## config.mk

```make
export PLATFORM = asap7
export DESIGN_NAME = pio_arbiter
export DESIGN_NICKNAME = d
export VERILOG_FILES = /design/src/rtl/pio_arbiter.sv
export SDC_FILE = /design/constraint.sdc
export NUM_CORES = 1
export LEC_CHECK = 0
export BUFFER_PORTS_ARGS = -buffer_cell BUFx4_ASAP7_75t_R
export CORE_ASPECT_RATIO = 0.75
export CORE_MARGIN = 1
export CORE_UTILIZATION = 29
export CORNER = BC
export CTS_BUF_LIST = BUFx2_ASAP7_75t_R
export CTS_CLUSTER_SIZE = 14
export DETAILED_ROUTE_END_ITERATION = 6
export GPL_TIMING_DRIVEN = 0
export PLACE_DENSITY_LB_ADDON = 0.3
export SYNTH_ARGS = -nofsm -noshare
export SYNTH_HDL_FRONTEND = slang
export SYNTH_SLANG_ARGS = --single-unit
```

## constraint.sdc

```tcl
# times in ps, capacitances in fF
create_clock -name csi_MCLK_clk -period 380 [get_ports csi_MCLK_clk]
set_input_delay 19 -clock csi_MCLK_clk [delete_from_list [all_inputs] [get_ports csi_MCLK_clk]]
set_output_delay 19 -clock csi_MCLK_clk [all_outputs]
set_load 2 [all_outputs]
```

## src/rtl/pio_arbiter.sv

```systemverilog
// Round-robin arbiter sharing one registered-read GPIO slave between two Avalon-MM requesters.
// One transaction runs on the GPIO side at a time; each requester is released with a one-cycle ACK.
module pio_arbiter #(
    parameter int ADDR_W = 3,
    parameter int DATA_W = 32
) (
    input  logic                  csi_MCLK_clk,
    input  logic                  rsi_MRST_reset,
    input  logic [ADDR_W-1:0]     avs_s0_address,
    input  logic [DATA_W-1:0]     avs_s0_writedata,
    input  logic [DATA_W/8-1:0]   avs_s0_byteenable,
    input  logic                  avs_s0_write,
    input  logic                  avs_s0_read,
    output logic [DATA_W-1:0]     avs_s0_readdata,
    output logic                  avs_s0_waitrequest,
    input  logic [ADDR_W-1:0]     avs_s1_address,
    input  logic [DATA_W-1:0]     avs_s1_writedata,
    input  logic [DATA_W/8-1:0]   avs_s1_byteenable,
    input  logic                  avs_s1_write,
    input  logic                  avs_s1_read,
    output logic [DATA_W-1:0]     avs_s1_readdata,
    output logic                  avs_s1_waitrequest,
    output logic [ADDR_W-1:0]     avm_gpio_address,
    output logic [DATA_W-1:0]     avm_gpio_writedata,
    output logic [DATA_W/8-1:0]   avm_gpio_byteenable,
    output logic                  avm_gpio_write,
    output logic                  avm_gpio_read,
    input  logic [DATA_W-1:0]     avm_gpio_readdata
);

    typedef enum logic [2:0] {IDLE, WR, RD_ADDR, RD_CAP, ACK} state_t;

    state_t                r_state;
    logic                  r_last_grant;
    logic                  r_port;
    logic                  r_write;
    logic                  r_read;
    logic                  r_wait0;
    logic                  r_wait1;
    logic [ADDR_W-1:0]     r_addr;
    logic [DATA_W-1:0]     r_wdata;
    logic [DATA_W/8-1:0]   r_be;
    logic [DATA_W-1:0]     r_rdata0;
    logic [DATA_W-1:0]     r_rdata1;

    logic                  w_req0;
    logic                  w_req1;
    logic                  w_pick1;
    logic                  w_sel_wr;
    logic [ADDR_W-1:0]     w_sel_addr;
    logic [DATA_W-1:0]     w_sel_wdata;
    logic [DATA_W/8-1:0]   w_sel_be;

    assign w_req0      = avs_s0_write | avs_s0_read;
    assign w_req1      = avs_s1_write | avs_s1_read;
    // On a tie, s1 wins only if s0 was served last.
    assign w_pick1     = w_req1 & (~w_req0 | ~r_last_grant);
    assign w_sel_wr    = w_pick1 ? avs_s1_write      : avs_s0_write;
    assign w_sel_addr  = w_pick1 ? avs_s1_address    : avs_s0_address;
    assign w_sel_wdata = w_pick1 ? avs_s1_writedata  : avs_s0_writedata;
    assign w_sel_be    = w_pick1 ? avs_s1_byteenable : avs_s0_byteenable;

    always_ff @(posedge csi_MCLK_clk) begin
        if (rsi_MRST_reset) begin
            r_state      <= IDLE;
            r_last_grant <= 1'b1;
            r_port       <= 1'b0;
            r_write      <= 1'b0;
            r_read       <= 1'b0;
            r_wait0      <= 1'b1;
            r_wait1      <= 1'b1;
            r_addr       <= '0;
            r_wdata      <= '0;
            r_be         <= '0;
            r_rdata0     <= '0;
            r_rdata1     <= '0;
        end else begin
            case (r_state)
                IDLE: begin
                    if (w_req0 || w_req1) begin
                        r_port       <= w_pick1;
                        r_last_grant <= w_pick1;
                        r_addr       <= w_sel_addr;
                        r_wdata      <= w_sel_wdata;
                        r_be         <= w_sel_be;
                        r_write      <= w_sel_wr;
                        r_read       <= ~w_sel_wr;
                        r_state      <= w_sel_wr ? WR : RD_ADDR;
                    end
                end
                WR: begin
                    r_write <= 1'b0;
                    r_state <= ACK;
                    if (r_port) begin
                        r_wait1  <= 1'b0;
                        r_rdata1 <= '0;
                    end else begin
                        r_wait0  <= 1'b0;
                        r_rdata0 <= '0;
                    end
                end
                RD_ADDR: begin
                    r_read  <= 1'b0;
                    r_state <= RD_CAP;
                end
                RD_CAP: begin
                    // Slave data is valid now; the per-port readdata register is the hold register.
                    r_state <= ACK;
                    if (r_port) begin
                        r_wait1  <= 1'b0;
                        r_rdata1 <= avm_gpio_readdata;
                    end else begin
                        r_wait0  <= 1'b0;
                        r_rdata0 <= avm_gpio_readdata;
                    end
                end
                ACK: begin
                    r_wait0 <= 1'b1;
                    r_wait1 <= 1'b1;
                    r_state <= IDLE;
                end
                default: r_state <= IDLE;
            endcase
        end
    end

    assign avm_gpio_address    = r_addr;
    assign avm_gpio_writedata  = r_wdata;
    assign avm_gpio_byteenable = r_be;
    assign avm_gpio_write      = r_write;
    assign avm_gpio_read       = r_read;
    assign avs_s0_waitrequest  = r_wait0;
    assign avs_s1_waitrequest  = r_wait1;
    assign avs_s0_readdata     = r_rdata0;
    assign avs_s1_readdata     = r_rdata1;

endmodule

```

==> flow_summary.yaml, run 1 <==
synth:
  syn_area_um2: 78.06
  ys_ff_latch: 112
  yosysTopAreaCellShare: 0.4184
  syn_inst: 626
  yosysSeqAreaShare: 0.4184
  yosys_warnings: 1
  synth.top_cells.by_area: "DFFHQNx1 (42%), INVx1 (10%), AOI221x1 (10%)"
  syn_avg_cell_area_um2: 0.1247
  ys_types: 25
  yosysTopAreaCell: "DFFHQNx1"
  syn_nets: 742
timing:
  worstMarginPinSlew_ps: 51.29
  fin_crit_ps: 187.8
  fin_setup_tns_ps: 0
  slew_viol_final: 0
  finalHoldViolCount: 0
  slew_headroom: 0.8397
  skew_ps: 6.969
  clock.fmax_ghz: 5.325
  finalCritPeriodShare: 0.4942
  rsz0062_at_grt: "no"
  setup_viol: 0
floorplanning:
  rows: 52
  die_area_um2: 339.5
  start_util: 0.2942
  fp.dieH_um: 16.21
  core-area_um2: 265.4
  io_pins: 223
  die_w_um: 20.94
hold_path:
  min_path_type: "in2reg"
power:
  vdd_drop_max_mv: 2.802
  p_leak_uw: 0.07194
  p_total_uw: 1208
  power.density_mw_per_mm2: 10030
outcome:
  status: "finished clean"
cells_and_area:
  n_fill_cell: 1341
  drive_gt1_frac: 0.5576
  fin_nets: 1179
  layout_commonest_cell: "BUFx2"
  mostFrequentLayoutCells: "BUFx2 (244), BUFx4 (221), INVx1 (187)"
  diodes: 0
  syn2layout_area_growth_pct: 54.18
placed_design:
  place_congestion: 0.5474
  io_buffers: 221
  dp_hpwl_um: 1494
clock_tree:
  clkTransAtPathRegs_ps: 51
  cts_tree: "built"
  h-tree-depth: 3
  cts_setup_buffers: 0
  clockBufferDepth: 2
  cts_made_buffers: 9
  clock-sinks: 112
  clkLatencyLatePin_ps: 56
  root_buffer: "BUFx2"
drt:
  drc_errors: 0
  first_pass_iters: 3
  drt-m2-wl_um: 841
  drtIter0Drc: 78
  wl_um: 2086
  postRouteAntennaNets: 0
  wl_m3_um: 892
  wl_per_cell_um: 1.781
  via_count: 6786
  wl_m4_um: 252
  viasPerCell: 5.795
worst_setup_path:
  cp.required_ps: 427
  critPathLaunchType: "register"
  cp_max_fo: 10
  critPathKind: "reg2reg"
  arrival_ps: 235
  crit_path_end_kind: "register"
global_route:
  grt_pass1_vias: 6748
  grt_pass1_wl_um: 3223
  grt.total_usage: 0.07421
  grt.overflow.total: 0
  grt_start_max_net_pins: 21
run:
  cap_violations: 0
## critical path: stages (launching register included)
cell and delay [ps]:
DFFHQNx1 57, AND3x4 30, AND2x4 15, BUFx6f 15, BUFx6f 16, OA21x2 15
AOI221x1 10, BUFx2 16
## per-layer routing
| metal | vias up | part of all wire | track usage |
|---|---|---|---|
| M7 | - | 0 | 0 |
| M6 | 0 | 0 | 0 |
| M5 | 0 | 0.048 | 0.02328 |
| M4 | 127 | 0.12 | 0.04206 |
| M3 | 371 | 0.43 | 0.1338 |
| M2 | 3448 | 0.40 | 0.1665 |
| M1 | 2840 | - | - |
## metrics by stage
step	worst slack [ps]	utilization	std cells	hold slack, ps	area [um2]
floorplan	213.5	-	626	27.23	78.06
global placement	198.5	0.3906	951	42.36	103.6
detailed placement	199.9	0.3906	951	41.67	103.6
CTS	193.6	0.4475	1149	0.03854	118.8
global route	186.0	0.4536	1171	0.002269	120.4
finish	192.2	0.4536	1171	3.163	120.4
## cell families (layout without fill, tap and decap cells)
logic type,after synthesis,after routing,synth area share
flops,112,112,0.4184
simple gates,125,125,0.1429
compound gates,157,157,0.2858
buf+inv,232,673,0.1530
## flip-flops by register name (all words and copies together) (netlist names)
register	count
avm_gpio_writedata	32
avs_s0_readdata	32
avs_s1_readdata	32
avm_gpio_byteenable	4
avm_gpio_address	3
r_state	3
avm_gpio_read	1
avm_gpio_write	1
avs_s0_waitrequest	1
avs_s1_waitrequest	1
r_last_grant	1
r_port	1
## cell usage after synthesis
| master | count |
|---|---|
| AO22x1 | 32 |
| AND2x2 | 64 |
| OAI22x1 | 32 |
| AO21x1 | 9 |
| DFFHQNx1 | 112 |
| AO33x2 | 1 |
| BUFx4f | 5 |
| INVx1 | 187 |
| AND3x1 | 4 |
| NOR2x1 | 2 |
| BUFx6f | 2 |
| AND3x4 | 1 |
| AOI21x1 | 2 |
| AO32x1 | 1 |
| OR3x1 | 3 |
| OAI21x1 | 1 |
| AND2x4 | 1 |
| OA21x2 | 40 |
| OR4x1 | 2 |
| BUFx3 | 8 |
| AOI221x1 | 39 |
| AND4x1 | 1 |
| OR2x2 | 2 |
| BUFx2 | 30 |
| NAND2x1 | 45 |
## timing repair
| action | CTS | global route |
|---|---|---|
| hold buffers | 183 | 22 |
| endpoints found under the hold margin | 108 | 26 |
| gates resized for setup | 0 | 0 |
## where the power goes
group,switching (uW),internal [uW],leakage [uW]
clock network,174,52.4,0.00101
registers,27.9,508,0.0182
logic,197,248,0.0528
total,399,809,0.0719
## path summary, 6_finish.rpt
| kind | startpoint | end | slack (ps) | depth (start not counted) |
|---|---|---|---|---|
| max reg2reg | r_state[0] | avm_gpio_writedata[27] | 192 | 7 |
| max | r_state[0] | avm_gpio_writedata[27] | 192 | 7 |
| min | avs_s1_writedata[23] | avm_gpio_writedata[23] | 3 | 5 |
| min reg2reg | avs_s0_waitrequest | avs_s0_waitrequest | 47 | 2 |
## layout make-up
type	count	area [um2]	share of cell area
Clock buffer	9	0.6561	0.005451
Multi-Input combinational cell	282	33.46	0.2780
Timing Repair Buffer	426	37.50	0.3116
Inverter	187	8.179	0.06796
Buffer	45	3.762	0.03125
Tap cell	104	3.033	0.02520
Clock inverter	6	1.108	0.009207
Sequential cell	112	32.66	0.2714
(Power assumes the default switching activity.)
==> run 2, diff against run 1 <==
==> constraint.sdc (replaced) <==
# times in ps, capacitances in fF
create_clock -name csi_MCLK_clk -period 154 [get_ports csi_MCLK_clk]
set_input_delay 7.7 -clock csi_MCLK_clk [delete_from_list [all_inputs] [get_ports csi_MCLK_clk]]
set_output_delay 7.7 -clock csi_MCLK_clk [all_outputs]
set_load 2 [all_outputs]
==> run 2 against run 1 <==
The flow now finishes with violations (negative setup slack). Non-clock buffer count grew 132. Sequential share of layout area fell by 2.4 points. Largest cell class unchanged. Final area increased by 9.8%. Clock power increased to 2.6 times the previous value.
==> flow_summary.yaml, run 2 (synthesized netlist as in run 1, its figures left out) <==
worst_setup_path:
  cp-startpoint: "r_state[0]"
  cp.required_ps: 199
  critPathKind: "reg2reg"
  crit_path_end_kind: "register"
  cp_max_fo: 7
  timing.rr.start: "r_state[0]"
  arrival_ps: 212
  critical_path.max_stage_delay_ps: 57
  crit_chain: "AND3x4, AND2x4, BUFx12f, BUFx6f, OA21x2, AOI221x1"
  critPathLaunchType: "register"
  crit_slowest_cell: "DFFHQNx2"
cells_and_area:
  diodes: 0
  fin_cells: 1304
  drive_gt1_frac: 0.6183
  mostFrequentLayoutCells: "BUFx2 (348), BUFx4 (221), INVx1 (184)"
  fin_nets: 1311
  syn2layout_area_growth_pct: 69.35
  layout_commonest_cell: "BUFx2"
floorplanning:
  fp.dieH_um: 16.21
  rows: 52
  start_util: 0.2942
  die_w_um: 20.94
  core-area_um2: 265.4
  die_area_um2: 339.5
  io_pins: 223
global_route:
  grt_pass1_wl_um: 3328
  grt.total_usage: 0.07655
  grt_pass1_vias: 6691
  grt.overflow.total: 0
  grt_start_max_net_pins: 22
power:
  p_comb_frac: 0.388
  p_clk_frac: 0.189
  p_sw_uw: 1038
  swShare: 0.3326
  p_leak_uw: 0.08236
  seq_power_share: 0.424
  p_total_uw: 3122
  p_int_uw: 2084
  power.density_mw_per_mm2: 23620
  vdd_drop_max_mv: 6.096
hold_path:
  min_path_type: "in2reg"
  min_from: "avm_gpio_readdata[20]"
placed_design:
  place_congestion: 0.5530
  dp_hpwl_um: 1504
  place_inst: 951
  io_buffers: 221
drt:
  wl_um: 2358
  viasPerCell: 5.794
  drtIter0Drc: 63
  drc_errors: 0
  via_count: 7555
  first_pass_iters: 4
  wl_per_cell_um: 1.808
  postRouteAntennaNets: 0
timing:
  timing.final.ws_setup_ps: -12.99
  clock.fmax_ghz: 5.988
  skew_ps: 5.581
  rsz0062_at_grt: "yes"
  worstMarginPinSlew_ps: 59.94
  finalHoldViolCount: 0
  slew_viol_final: 0
  fin_crit_ps: 167.0
  slew_headroom: 0.8127
  setup_viol: 102
  finalCritPeriodShare: 1.084
clock_tree:
  cts_tree: "built"
  clkTransAtPathRegs_ps: 43
  clockBufferDepth: 2
  h-tree-depth: 3
  root_buffer: "BUFx2"
  clkLatencyLatePin_ps: 56
  cts_made_buffers: 9
  clock-sinks: 112
outcome:
  violations: "negative setup slack"
  status: "complete, but fails checks"
run:
  cap_violations: 0
-- run 2: cell types whose count changed in the layout (fill, tap and decap cells not counted), moves of 2 or more --
cell and delta:
BUFx3 +7, BUFx2 +104, INVx2 +2, INVx1 -3
BUFx6f +16, AO22x1 -8, BUFx12f +4, AO22x2 +8
-- run 2: repair_timing --
action | 4_1_cts | 5_1_grt
hold buffers | 198 | 127
pin swaps | 2 | 2
hold endpoints to repair | 108 | 40
resized for setup | 35 | 24
endpoints found under the setup margin | 101 | 103
cloned | 5 | 0
setup buffers | 8 | 1
-- run 2: final timing paths --
kind / end / slack (ps) / depth (start not counted)
setup / recovery: avm_gpio_writedata[0] / -13 / 6
hold / removal: avs_s0_readdata[20] / 4 / 6
setup reg to reg: avm_gpio_writedata[0] / -13 / 6
hold reg to reg: avm_gpio_writedata[18] / 45 / 1
-- run 2: final cells by class --
class	count	area (um2)
multi-input combinational	282	33.61
inverter	187	8.238
tap	104	3.033
buffer	44	5.263
clock inverter	7	1.035
clock buffer	9	0.6561
timing repair buffer	559	47.69
fill	1263	133.2
sequential	112	32.67
-- run 2: worst max-delay path: cells and delay by family, from the launching register on --
| kind | cells | cell delay [ps] |
|---|---|---|
| and+or+nand+nor | 2 | 43 |
| buffers and inverters | 2 | 28 |
| DFF | 1 | 57 |
| AOI/OAI and AO/OA | 2 | 25 |
-- run 2: power by group through the flow --
stage	sequential, uW	clock [uW]	combinational (uW)
after floorplan	1350	0	610
after global placement	1360	0	940
after detailed placement	1360	0	942
after CTS	1320	614	1120
after global routing	1330	639	1260
final	1320	589	1210
-- run 2: per-layer routing --
layer  wire length, um  GRT usage  part of all wire  vias to the layer above
M1                   -          -                 -                     3105
M2                 972     0.1838              0.41                     3872
M3                1024     0.1321              0.43                      467
M4                 279    0.04299              0.12                      111
M5                  82    0.01882             0.035                        0
M6                   0          0                 0                        0
M7                   0          0                 0                        -
-- run 2: per-stage QoR --
step	hold slack [ps]	util	area, um2	TNS (ps)	setup slack [ps]
final	4.036	0.4982	132.2	-920.5	-12.99
after detailed placement	34.88	0.3921	104.1	-1022	-13.95
after floorplan	15.93	-	78.47	-138.8	-4.019
after CTS	-23.77	0.4612	122.4	-878.4	-11.17
after global routing	0.5443	0.4982	132.2	-1362	-17.79
after global placement	34.55	0.3921	104.1	-1044	-14.50
